$ cat config.mk
export PLATFORM = asap7
export DESIGN_NAME = ate_stream_binarizer
export DESIGN_NICKNAME = d
export VERILOG_FILES = /design/src/rtl/ate_stream_binarizer.sv
export SDC_FILE = /design/constraint.sdc
export NUM_CORES = 1
export LEC_CHECK = 0
export BUFFER_PORTS_ARGS = -buffer_cell BUFx2_ASAP7_75t_R
export CAP_MARGIN = 0
export CELL_PAD_IN_SITES_DETAIL_PLACEMENT = 0
export CELL_PAD_IN_SITES_GLOBAL_PLACEMENT = 1
export CORE_MARGIN = 0.5
export CORE_UTILIZATION = 31
export CORNER = BC
export DETAILED_ROUTE_END_ITERATION = 8
export PLACE_DENSITY = 0.64
export SYNTH_ARGS = -nofsm -noshare
export SYNTH_HDL_FRONTEND = slang
export SYNTH_SLANG_ARGS = --single-unit
$ cat constraint.sdc
# times in ps, capacitances in fF
create_clock -name clk -period 1016 [get_ports clk]
set_input_delay 101.6 -clock clk [delete_from_list [all_inputs] [get_ports clk]]
set_output_delay 101.6 -clock clk [all_outputs]
set_load 3 [all_outputs]
$ cat src/rtl/ate_stream_binarizer.sv
// Streaming adaptive-threshold binarizer: buffers each block in a ping-pong bank, derives a
// midrange or mean threshold from it, then replays the block with one binary decision per pixel.
module ate_stream_binarizer #(
  parameter int unsigned DATA_W   = 8,
  parameter int unsigned BLK_LOG2 = 6,
  parameter int unsigned BPL_W    = 7
) (
  input  logic              clk,
  input  logic              rst,
  input  logic              in_valid,
  input  logic [DATA_W-1:0] pix_data,
  input  logic              mode,
  input  logic [BPL_W-1:0]  blocks_per_line,
  output logic              out_valid,
  output logic [DATA_W-1:0] out_pix,
  output logic              bin,
  output logic [DATA_W-1:0] threshold,
  output logic              out_edge,
  output logic              blk_done
);

  localparam int unsigned BlkSize = 1 << BLK_LOG2;
  localparam int unsigned SumW    = DATA_W + BLK_LOG2;

  typedef enum logic [0:0] {StIdle, StReplay} state_e;

  // Write-side state
  logic [BLK_LOG2-1:0] k_q, k_d;
  logic [BPL_W-1:0]    b_q, b_d;
  logic [BPL_W-1:0]    n_q, n_d;
  logic                wsel_q, wsel_d;
  logic                mode_q, mode_d;
  logic [DATA_W-1:0]   max_q, max_d;
  logic [DATA_W-1:0]   min_q, min_d;
  logic [SumW-1:0]     sum_q, sum_d;
  logic [DATA_W-1:0]   thr_q, thr_d;
  logic                edge_q, edge_d;

  // Replay-side state
  state_e              state_q, state_d;
  logic [BLK_LOG2-1:0] r_q, r_d;

  // Registered outputs
  logic              out_valid_q, out_valid_d;
  logic [DATA_W-1:0] out_pix_q, out_pix_d;
  logic              bin_q, bin_d;
  logic [DATA_W-1:0] threshold_q, threshold_d;
  logic              out_edge_q, out_edge_d;
  logic              done_q, done_d;

  logic [DATA_W-1:0] bank_q [2*BlkSize];

  logic              first_pix;
  logic              complete;
  logic              edge_now;
  logic              last_blk;
  logic [DATA_W:0]   mid_sum;
  logic [SumW-1:0]   mean_sum;
  logic [DATA_W-1:0] blk_thr;
  logic [DATA_W-1:0] rd_pix;
  logic              unused_bits;

  assign first_pix = (k_q == '0);
  assign complete  = in_valid && (k_q == '1);
  assign last_blk  = (b_q == n_q - 1'b1);
  assign edge_now  = (b_q == '0) || last_blk;

  // Running statistics, including the pixel accepted this cycle.
  always_comb begin
    max_d  = max_q;
    min_d  = min_q;
    sum_d  = sum_q;
    k_d    = k_q;
    mode_d = mode_q;
    n_d    = n_q;
    if (in_valid) begin
      k_d = k_q + 1'b1;
      if (first_pix) begin
        max_d  = pix_data;
        min_d  = pix_data;
        sum_d  = SumW'(pix_data);
        mode_d = mode;
        if (b_q == '0) begin
          n_d = (blocks_per_line == '0) ? BPL_W'(1) : blocks_per_line;
        end
      end else begin
        if (pix_data > max_q) max_d = pix_data;
        if (pix_data < min_q) min_d = pix_data;
        sum_d = sum_q + SumW'(pix_data);
      end
    end
  end

  assign mid_sum     = {1'b0, max_d} + {1'b0, min_d} + {{DATA_W{1'b0}}, 1'b1};
  assign mean_sum    = sum_d + SumW'(BlkSize / 2);
  assign blk_thr     = mode_q ? mean_sum[SumW-1:BLK_LOG2] : mid_sum[DATA_W:1];
  assign unused_bits = ^{mid_sum[0], mean_sum[BLK_LOG2-1:0]};

  always_comb begin
    thr_d  = thr_q;
    edge_d = edge_q;
    wsel_d = wsel_q;
    b_d    = b_q;
    done_d = 1'b0;
    if (complete) begin
      thr_d  = edge_now ? '0 : blk_thr;
      edge_d = edge_now;
      wsel_d = ~wsel_q;
      b_d    = last_blk ? '0 : b_q + 1'b1;
      done_d = 1'b1;
    end
  end

  // The completed bank is always the one not being written.
  assign rd_pix = bank_q[{~wsel_q, r_q}];

  always_comb begin
    state_d     = state_q;
    r_d         = r_q;
    out_valid_d = 1'b0;
    out_pix_d   = '0;
    bin_d       = 1'b0;
    threshold_d = '0;
    out_edge_d  = 1'b0;
    unique case (state_q)
      StIdle: begin
      end
      StReplay: begin
        out_valid_d = 1'b1;
        out_pix_d   = rd_pix;
        threshold_d = thr_q;
        out_edge_d  = edge_q;
        bin_d       = !edge_q && (rd_pix >= thr_q);
        r_d         = r_q + 1'b1;
        if (r_q == '1) state_d = StIdle;
      end
      default: state_d = StIdle;
    endcase
    // A completion can coincide with the last read of the previous replay.
    if (complete) begin
      state_d = StReplay;
      r_d     = '0;
    end
  end

  always_ff @(posedge clk) begin
    if (in_valid) bank_q[{wsel_q, k_q}] <= pix_data;
  end

  always_ff @(posedge clk) begin
    if (rst) begin
      k_q         <= '0;
      b_q         <= '0;
      n_q         <= '0;
      wsel_q      <= 1'b0;
      mode_q      <= 1'b0;
      max_q       <= '0;
      min_q       <= '0;
      sum_q       <= '0;
      thr_q       <= '0;
      edge_q      <= 1'b0;
      state_q     <= StIdle;
      r_q         <= '0;
      out_valid_q <= 1'b0;
      out_pix_q   <= '0;
      bin_q       <= 1'b0;
      threshold_q <= '0;
      out_edge_q  <= 1'b0;
      done_q      <= 1'b0;
    end else begin
      k_q         <= k_d;
      b_q         <= b_d;
      n_q         <= n_d;
      wsel_q      <= wsel_d;
      mode_q      <= mode_d;
      max_q       <= max_d;
      min_q       <= min_d;
      sum_q       <= sum_d;
      thr_q       <= thr_d;
      edge_q      <= edge_d;
      state_q     <= state_d;
      r_q         <= r_d;
      out_valid_q <= out_valid_d;
      out_pix_q   <= out_pix_d;
      bin_q       <= bin_d;
      threshold_q <= threshold_d;
      out_edge_q  <= out_edge_d;
      done_q      <= done_d;
    end
  end

  assign out_valid = out_valid_q;
  assign out_pix   = out_pix_q;
  assign bin       = bin_q;
  assign threshold = threshold_q;
  assign out_edge  = out_edge_q;
  assign blk_done  = done_q;

endmodule

==> results of run 1 <==
==> cell families (layout without fill, tap and decap cells) <==
logic type	Yosys count	after routing
buffers and inverters	982	618
and+or+nand+nor	2136	2136
adders and majority gates	18	18
AOI/OAI and AO/OA	1982	1982
DFF	1112	1112
xor gates and xnor gates	41	41
==> flip-flops by register name (all words and copies together) (netlist names) <==
register / cells
bin: 1
bank_q: 1024
min_q: 8
n_q: 7
wsel_q: 1
k_q: 6
out_edge: 1
threshold: 8
out_pix: 8
mode_q: 1
r_q: 6
edge_q: 1
max_q: 8
b_q: 7
state_q: 1
thr_q: 8
out_valid: 1
blk_done: 1
sum_q: 14
==> stage by stage <==
stage,setup WS (ps),hold slack [ps],cells,power [mW]
3_5_place_dp,414,42.8,6354,1.95
6_report,390,42.2,6464,3.49
3_3_place_gp,414,42.0,6354,1.95
2_1_floorplan,549,40.2,6271,1.93
4_1_cts,417,24.1,6462,3.51
5_1_grt,376,33.2,6464,3.56
==> how the worst max path moves through the flow <==
stage          cells after the start        start       end  slack, ps
2_1_floorplan                     18  pix_data[0]  thr_q[7]        549
3_3_place_gp                      14       r_q[0]       bin        414
3_5_place_dp                      14       r_q[0]       bin        414
4_1_cts                           14       r_q[0]       bin        417
5_1_grt                           14       r_q[0]       bin        376
6_report                          14       r_q[0]       bin        390
==> critical path: cells and delay by family (launching register included) <==
family / cells / cell delay, ps
AO/OA/AOI/OAI: 10 / 234
adder cells (fa/ha/maj): 1 / 20
buffers and inverters: 3 / 184
flip-flops: 1 / 92
==> layout make-up <==
type | count | area, um^2
Clock buffer | 98 | 33.3
Clock inverter | 10 | 1.04
Fill cell | 11100 | 1710
Inverter | 422 | 18.6
Multi-Input combinational cell | 4177 | 395
Sequential cell | 1112 | 324
Tap cell | 557 | 16.2
Timing Repair Buffer | 88 | 8.54
==> cell usage after synthesis (all sizes together), types with 3 or more instances <==
| cell | instances |
|---|---|
| AO21 | 1126 |
| DFFHQN | 1112 |
| NOR2 | 857 |
| BUF | 560 |
| NAND2 | 540 |
| INV | 422 |
| OA211 | 413 |
| AND2 | 281 |
| OA21 | 266 |
| AND3 | 202 |
| OR3 | 149 |
| OAI21 | 92 |
| OR2 | 54 |
| OR4 | 29 |
| XNOR2 | 28 |
| AOI211 | 26 |
| AND4 | 15 |
| MAJ | 15 |
| XOR2 | 13 |
| AO221 | 10 |
| AO32 | 9 |
| AOI21 | 8 |
| AO22 | 6 |
| OA22 | 5 |
| NOR3 | 4 |
| OA33 | 4 |
| AOI221 | 3 |
| FA | 3 |
| OA31 | 3 |
==> per-layer routing <==
metal	track usage [%]	vias up	part of all wire [%]	routed length [um]
M1	-	20000	-	-
M2	21.8	29400	44	8440
M3	16.7	2417	47	8860
M4	1.98	145	8.0	1520
M5	0.790	4	1.1	201
M6	0	2	0.016	3
M7	0	-	0.0053	1
==> power breakdown <==
part           switching, mW  total, mW  internal, mW
combinational          0.103      0.192        0.0882
sequential            0.0201       1.70          1.68
clock                  0.617       1.60         0.980
==> flow_metrics.env, run 1 <==
export IMPL_htreeDepth=2
export IMPL_ys_seq_elements=1112
export IMPL_rsz0062_at_grt="false"
export IMPL_routabilityCongestion=0.551
export IMPL_hold_viol_final=0
export IMPL_tritoncts="done"
export IMPL_initial_core_util_pct=31.2
export IMPL_cts_hold_buffers=0
export IMPL_n_antenna_cell=0
export IMPL_overflow=0
export IMPL_async_flop_share_pct=0
export IMPL_synth_simple_gate_area_share_pct=24.1
export IMPL_synth_area_per_cell_um2=0.124
export IMPL_yosysTopAreaCell="DFFHQNx1"
export IMPL_cap_violations=0
export IMPL_yosysSeqAreaShare_pct=41.6
export IMPL_p_leak_nw=561
export IMPL_postRouteAntennaNets=0
export IMPL_min_from="blocks_per_line[4]"
export IMPL_clkSlewWorstSetupHoldPaths_ps=16
export IMPL_cp_end_kind="register"
export IMPL_area_growth_pct=2.22
export IMPL_drc=0
export IMPL_via_count=52000
export IMPL_synthXorXnorAreaFrac_pct=0.845
export IMPL_slowest_delay_ps=92
export IMPL_cts_setup_buffers=0
export IMPL_gr_usage_all_layers_pct=8.49
export IMPL_violations="max-slew violations"
export IMPL_finalSetupTns_ps=0
export IMPL_hold_path_class="in -> reg"
export IMPL_io_pins=39
export IMPL_dpl_cell_area_um2=763
export IMPL_hpwl_um=11200
export IMPL_clk_latency_ps=80
export IMPL_cts_root_buf="BUFx16f"
export IMPL_crit_chain="INVx5 -> BUFx3 -> BUFx3 -> OA211x2 -> OA21x2 -> OAI21x1 -> AOI221x1 -> OA33x2 -> OA22x2 -> AO221x1 -> AO22x1 -> MAJx2 -> OA222x2 -> OA211x2"
export IMPL_tightestPinTransition_ps=334
export IMPL_final_core_util_pct=31.9
export IMPL_r2r_cells=14
export IMPL_synth_main_ff_cell="DFFHQNx1"
export IMPL_reg2reg_to="bin"
export IMPL_min_to="n_q[4]"
export IMPL_grt_max_degree=141
export IMPL_synth_area_um2=780
export IMPL_final_cell_mix="AO21x1 (1124), DFFHQNx1 (1108), NOR2x1 (857)"
export IMPL_die_h_um=51.2
export IMPL_critPathArrivalTime_ps=700
export IMPL_synth_nets=6293
export IMPL_power_density_nw_per_um2=4380
export IMPL_yosys_top_cells_area="DFFHQNx1 (42%), AO21x1 (13%), NOR2x1 (9.6%)"
export IMPL_cpMaxStageDelayCell="DFFHQNx3"
export IMPL_viasPerCell=8.05
export IMPL_synthAdderAreaFrac_pct=0.331
export IMPL_row_count=185
export IMPL_final_cell_area_um2=798
export IMPL_setup_viol=0
export IMPL_ff2ff_setup_slack_ps=390
export IMPL_grt_pass1_wl_um=27500
export IMPL_min_period_ps=626
export IMPL_cts_buffer_depth=3
export IMPL_relSlewSlack_pct=-4.25
export IMPL_die_area_um2=2620
export IMPL_fin_nets=5882
export IMPL_ys_types=48
export IMPL_coreArea_um2=2500
export IMPL_worstPathRequired_ps=1089
export IMPL_wirelength_um=19000
export IMPL_yosysTopAreaCellShare_pct=41.6
export IMPL_cts_sinks=1112
export IMPL_yosysWarnings=1
export IMPL_synth_compound_area_share_pct=25.4
export IMPL_irDropWorstVdd_mv=1.86
export IMPL_finClkSkew_ps=9.94
export IMPL_drtIter0Drc=1119
export IMPL_syn_inst=6271
export IMPL_firstDrtPassIters=6
export IMPL_dieWidth_um=51.2
export IMPL_post_drt_wl_per_cell_um=2.94
export IMPL_numPortBuffers=38
export IMPL_r2r_start="r_q[0]"
export IMPL_critical_path_class="reg -> reg"
export IMPL_drive_above_1_share_pct=22.0
export IMPL_cts_made_buffers=59
export IMPL_status="complete, but fails checks"
export IMPL_start_kind="register"
export IMPL_ctsResizeCount=0
export IMPL_layout_commonest_cell="AO21x1"
export IMPL_synth_comb_area_leader="compound AO/OA/AOI/OAI gates"
export IMPL_grt_pass1_vias=44500
export IMPL_crit_fanout=114
export IMPL_period_share_pct=61.6
export IMPL_whs_path_depth=2
export IMPL_max_freq_ghz=1.60
export IMPL_slew_viol_final=19
No activity file was read; power rests on OpenSTA's default activity.
==> run 2: changes to the inputs <==
clock period = 576 ps   (was 1016 ps; I/O delays follow)
==> run 2 against run 1 <==
The run now ends clean. Core utilization increased by 0.25 points. Global-route usage decreased by 0.054 points. Clock power increased by 75%. Via count increased by 0.45%. Register-to-register slack got worse by 290 ps. Sequential cell count unchanged. Count of clock-buffer cells in the layout decreased by 1. Non-clock buffer count increased by 59. Combinational power increased by 80%. Clock skew increased by 3.9 ps.
==> flow_metrics.env, run 2 (synthesis results as in run 1) <==
export IMPL_status="finished clean"
export IMPL_coreArea_um2=2500
export IMPL_die_area_um2=2620
export IMPL_cts_root_buf="BUFx16f"
export IMPL_power_density_nw_per_um2=7650
export IMPL_use_m4_pct=1.17
export IMPL_tightestPinTransition_ps=297
export IMPL_whs_path_depth=3
export IMPL_drtIter0Drc=1158
export IMPL_cts_setup_buffers=0
export IMPL_path_buf_inv=1
export IMPL_drc=0
export IMPL_path_delay_family="compound AO/OA/AOI/OAI gates"
export IMPL_setup_viol=0
export IMPL_gr_max_usage_layer="M2"
export IMPL_worstPathRequired_ps=655
export IMPL_firstDrtPassIters=6
export IMPL_crit_chain="BUFx6f -> OA211x2 -> OR3x1 -> AND3x1 -> OR4x1 -> AND3x1 -> OA33x2 -> OA22x2 -> AO22x1 -> MAJx2 -> OA222x2 -> OA211x2"
export IMPL_max_freq_ghz=2.10
export IMPL_row_count=185
export IMPL_io_pins=39
export IMPL_dpl_cell_area_um2=767
export IMPL_r2r_cells=12
export IMPL_rsz0062_at_grt="false"
export IMPL_initial_core_util_pct=31.2
export IMPL_cts_made_buffers=60
export IMPL_post_drt_wl_per_cell_um=2.89
export IMPL_p_leak_nw=569
export IMPL_drive_above_1_share_pct=22.8
export IMPL_final_cell_mix="AO21x1 (1124), DFFHQNx1 (1108), NOR2x1 (857)"
export IMPL_start_kind="register"
export IMPL_final_cell_area_um2=804
export IMPL_crit_cells=12
export IMPL_fill_cells=11000
export IMPL_via_count=52300
export IMPL_die_h_um=51.2
export IMPL_min_period_ps=477
export IMPL_numPortBuffers=38
export IMPL_cts_sinks=1112
export IMPL_cp_end_kind="register"
export IMPL_hold_viol_final=0
export IMPL_slew_viol_final=0
export IMPL_relSlewSlack_pct=7.04
export IMPL_largest_reg_flops=1024
export IMPL_tritoncts="done"
export IMPL_finClkSkew_ps=13.8
export IMPL_grt_pass1_wl_um=27500
export IMPL_largestRegisters="bank_q: 1024 flops, sum_q: 14 flops"
export IMPL_finalSetupTns_ps=0
export IMPL_critPathArrivalTime_ps=556
export IMPL_layout_commonest_cell="AO21x1"
export IMPL_use_m2_pct=21.8
export IMPL_crit_fanout=64
export IMPL_clkSlewWorstSetupHoldPaths_ps=14
export IMPL_viasPerCell=8.01
export IMPL_irDropWorstVdd_mv=3.86
export IMPL_slowest_delay_ps=90
export IMPL_area_growth_pct=3.01
export IMPL_wirelength_um=18900
export IMPL_routabilityCongestion=0.554
export IMPL_critical_path_class="reg -> reg"
export IMPL_grt_max_degree=112
export IMPL_top_register="bank_q"
export IMPL_clk_latency_ps=85
export IMPL_dieWidth_um=51.2
export IMPL_gr_usage_m3_pct=16.9
export IMPL_cpMaxStageDelayCell="DFFHQNx3"
export IMPL_grt_pass1_vias=45000
export IMPL_cts_buffer_depth=3
export IMPL_htreeDepth=2
export IMPL_hold_path_class="in -> reg"
export IMPL_postRouteAntennaNets=0
export IMPL_gr_usage_all_layers_pct=8.43
export IMPL_n_antenna_cell=0
export IMPL_overflow=0
export IMPL_hpwl_um=11600
export IMPL_cap_violations=0
export IMPL_fin_nets=5942
export IMPL_period_share_pct=82.8
-- run 2: power by group --
| part | total (mW) | switching [mW] | internal (mW) |
|---|---|---|---|
| sequential | 3.01 | 0.0351 | 2.97 |
| clock | 2.80 | 1.11 | 1.69 |
| combinational | 0.345 | 0.186 | 0.159 |
-- run 2: timing repair --
| action | 4_1_cts | 5_1_grt |
|---|---|---|
| gates resized for setup | 0 | 0 |
| hold buffers | 16 | 0 |
| hold endpoints to repair | 25 | 0 |
-- run 2: final cells by class --
class / count / area [um^2] / area share [%]
clock buffers: 97 / 32.3 / 4.02
clock inverters: 15 / 2.46 / 0.307
inverters: 422 / 18.6 / 2.31
multi-input cells: 4177 / 395 / 49.2
flip-flops and latches: 1112 / 324 / 40.4
well taps: 557 / 16.2 / 2.02
repair buffers: 147 / 14.3 / 1.78
-- run 2: per-layer routing --
layer	vias up	wire [um]
M3	2205	8950
M1	20100	-
M7	-	0
M6	0	0
M4	158	1190
M5	0	262
M2	29700	8470
-- run 2: final timing paths --
path | slack (ps) | end | start
setup / recovery | 99 | bin | r_q[0]
setup reg to reg | 99 | bin | r_q[0]
hold / removal | 17 | min_q[0] | pix_data[0]
hold reg to reg | 44 | sum_q[1] | sum_q[1]
-- run 2: worst reg2reg max path, delay by kind of cell (launching register included) --
family	cells	stage delay, ps
buffers and inverters	1	53
AO/OA/AOI/OAI	6	223
flip-flops	1	90
AND/OR/NAND/NOR	4	90
adder cells (fa/ha/maj)	1	20
-- run 2: per-stage QoR --
stage,utilization (%),power [mW],worst slack (ps),hold slack [ps],cells
2_1_floorplan,-,3.41,153,40.2,6271
3_3_place_gp,30.6,3.45,113,42.7,6397
3_5_place_dp,30.6,3.45,114,43.0,6397
4_1_cts,32.1,6.18,118,2.22,6525
5_1_grt,32.1,6.28,99.1,10.8,6527
6_report,32.1,6.15,98.9,16.6,6527
==> run 3: changes to the inputs <==
ABC_AREA = 1   (was not set)
clock period = 485 ps   (was 576 ps; I/O delays follow)
==> run 3 against run 2 <==
Area after synthesis rose by 2.0%. Synthesized cell count is 2.0% higher. The flow now finishes with violations (max-slew violations). Largest power group unchanged. Critical path depth is 2 higher. Critical endpoint unchanged.
==> flow_metrics.env, run 3 <==
export IMPL_slowest_delay_ps=83
export IMPL_n_antenna_cell=0
export IMPL_final_cell_mix="NAND2x1 (1137), DFFHQNx1 (1108), AO21x1 (1104)"
export IMPL_min_from="blocks_per_line[4]"
export IMPL_gr_usage_all_layers_pct=9.07
export IMPL_die_h_um=51.7
export IMPL_ys_types=42
export IMPL_hpwl_um=12700
export IMPL_start_kind="register"
export IMPL_r2r_start="r_q[0]"
export IMPL_grt_max_degree=91
export IMPL_post_drt_wl_per_cell_um=3.04
export IMPL_yosys_top_cells_area="DFFHQNx1 (41%), NAND2x1 (13%), OA21x2 (12%)"
export IMPL_critPathArrivalTime_ps=532
export IMPL_crit_chain="BUFx6f -> NAND2x1 -> AND3x1 -> OA21x2 -> OA21x2 -> NAND2x1 -> NAND2x1 -> NAND3x1 -> AOI21x1 -> OAI21x1 -> NAND2x1 -> OAI21x1 -> NAND2x1 -> AOI21x1"
export IMPL_overflow=0
export IMPL_irDropWorstVdd_mv=4.53
export IMPL_r2r_cells=14
export IMPL_largest_reg_flops=1024
export IMPL_min_period_ps=461
export IMPL_viasPerCell=8.01
export IMPL_synth_area_per_cell_um2=0.124
export IMPL_violations="max-slew violations"
export IMPL_fill_cells=11800
export IMPL_dieWidth_um=51.7
export IMPL_cts_sinks=1112
export IMPL_die_area_um2=2670
export IMPL_top_register="bank_q"
export IMPL_async_flop_share_pct=0
export IMPL_netlist_top_cells_count="NAND2x1 (1137), DFFHQNx1 (1112), AO21x1 (1104), OA21x2 (952), NOR2x1 (492)"
export IMPL_slew_viol_final=46
export IMPL_rsz0062_at_grt="false"
export IMPL_tritoncts="done"
export IMPL_ys_seq_elements=1112
export IMPL_ff2ff_setup_slack_ps=24
export IMPL_routabilityCongestion=0.558
export IMPL_finalSetupTns_ps=0
export IMPL_layout_commonest_cell="NAND2x1"
export IMPL_synth_main_ff_cell="DFFHQNx1"
export IMPL_synth_most_common_cell="NAND2x1"
export IMPL_hold_path_class="in -> reg"
export IMPL_grt_pass1_vias=46700
export IMPL_drive_above_1_share_pct=23.4
export IMPL_htreeDepth=2
export IMPL_postRouteAntennaNets=0
export IMPL_yosysTopAreaCellShare_pct=40.8
export IMPL_row_count=187
export IMPL_crit_fanout=77
export IMPL_min_to="n_q[4]"
export IMPL_firstDrtPassIters=6
export IMPL_yosysSeqAreaShare_pct=40.8
export IMPL_via_count=54500
export IMPL_critical_path_class="reg -> reg"
export IMPL_cpMaxStageDelayCell="DFFHQNx3"
export IMPL_drc=0
export IMPL_power_density_nw_per_um2=8940
export IMPL_fin_nets=6216
export IMPL_area_growth_pct=4.51
export IMPL_drtIter0Drc=996
export IMPL_clkSlewWorstSetupHoldPaths_ps=13
export IMPL_hold_viol_final=0
export IMPL_p_leak_nw=601
export IMPL_yosysTopAreaCell="DFFHQNx1"
export IMPL_relSlewSlack_pct=-17.8
export IMPL_cap_violations=0
export IMPL_largestRegisters="bank_q: 1024 flops, sum_q: 14 flops"
export IMPL_coreArea_um2=2550
export IMPL_synth_nets=6421
export IMPL_max_freq_ghz=2.17
export IMPL_whs_path_depth=5
export IMPL_initial_core_util_pct=31.1
export IMPL_path_buf_inv=1
export IMPL_tightestPinTransition_ps=377
export IMPL_setup_viol=0
export IMPL_cts_root_buf="BUFx16f"
export IMPL_yosysWarnings=1
export IMPL_cts_setup_buffers=0
export IMPL_cp_end_kind="register"
export IMPL_period_share_pct=95.1
export IMPL_grt_pass1_wl_um=29700
export IMPL_io_pins=39
export IMPL_cts_buffer_depth=3
export IMPL_cp_common_cell="NAND2x1"
export IMPL_reg2reg_to="bin"
export IMPL_finClkSkew_ps=13.1
export IMPL_cts_made_buffers=59
export IMPL_wirelength_um=20700
export IMPL_worstPathRequired_ps=556
export IMPL_numPortBuffers=38
export IMPL_ctsResizeCount=0
export IMPL_status="complete, but fails checks"
export IMPL_synth_area_um2=796
export IMPL_cts_hold_buffers=26
export IMPL_clk_latency_ps=83
export IMPL_power_mw=7.43
export IMPL_path_delay_family="simple AND/OR/NAND/NOR gates"
export IMPL_syn_inst=6399
## run 3: changes by cell type after synthesis, sizes merged, moves of 23 or more
cell / change
OA21: +686
NAND2: +608
OA211: -404
NOR2: -361
AND2: -197
AOI21: +197
OR3: -147
AND3: -136
BUF: -59
OR2: -53
OAI21: +48
OR4: -25
AOI211: -23
## run 3: area by class of cell
type	instances	area [um^2]	share of cell area, %
repair buffers	235	21.6	2.60
clock inverters	11	1.63	0.196
multi-input cells	4344	414	49.9
clock buffers	97	33.3	4.01
flip-flops and latches	1112	324	39.0
well taps	563	16.4	1.97
inverters	442	19.7	2.36
## run 3: routing by layer
metal / GRT usage (%) / part of all wire, % / wire length [um]
M6: 0 / 0 / 0
M4: 1.48 / 6.9 / 1440
M2: 23.4 / 44 / 9170
M3: 18.2 / 48 / 9860
M7: 0 / 0 / 0
M5: 0.828 / 1.1 / 222
## run 3: logic make-up after synthesis
group                      count (synthesis)  synth area share [%]
AOI/OAI and AO/OA                       2472                  30.7
xor gates and xnor gates                  36                 0.729
and+or+nand+nor                         1832                  20.6
DFF                                     1112                  40.8
adders and majority gates                  4                0.0935
buffers and inverters                    943                  7.15
## run 3: through the flow
step	cell area (um^2)	cells	worst slack (ps)	hold slack, ps	util, %
after global routing	831	6804	48.4	13.6	32.5
after floorplan	796	6399	118	39.5	-
after detailed placement	795	6670	81.8	43.7	31.1
after CTS	831	6804	76.1	1.31	32.5
after global placement	795	6670	83.6	43.8	31.1
final	831	6804	23.9	18.5	32.5
## run 3: how the worst max path moves through the flow
| stage | start | to | slack [ps] | depth (start not counted) |
|---|---|---|---|---|
| after CTS | r_q[0] | bin | 76 | 15 |
| after detailed placement | r_q[0] | bin | 82 | 15 |
| final | r_q[0] | bin | 24 | 14 |
| after floorplan | pix_data[0] | thr_q[7] | 118 | 20 |
| after global routing | r_q[0] | bin | 48 | 15 |
| after global placement | pix_data[7] | thr_q[7] | 84 | 18 |
## run 3: report_power, final
| part | total, mW | internal (mW) | switching (mW) | leakage (nW) |
|---|---|---|---|---|
| clock network | 3.38 | 2.06 | 1.32 | 34.9 |
| logic | 0.492 | 0.189 | 0.303 | 413 |
| registers | 3.56 | 3.52 | 0.0392 | 153 |
| total | 7.43 | 5.77 | 1.66 | 601 |
## run 3: worst register-to-register path, stage delays in order (launching register included)
cell      delay (ps)
DFFHQNx3          83
BUFx6f            38
NAND2x1          165
AND3x1            21
OA21x2            16
OA21x2            19
NAND2x1            8
NAND2x1           19
NAND3x1           16
AOI21x1           16
OAI21x1           10
NAND2x1           13
OAI21x1           10
NAND2x1           11
AOI21x1            7
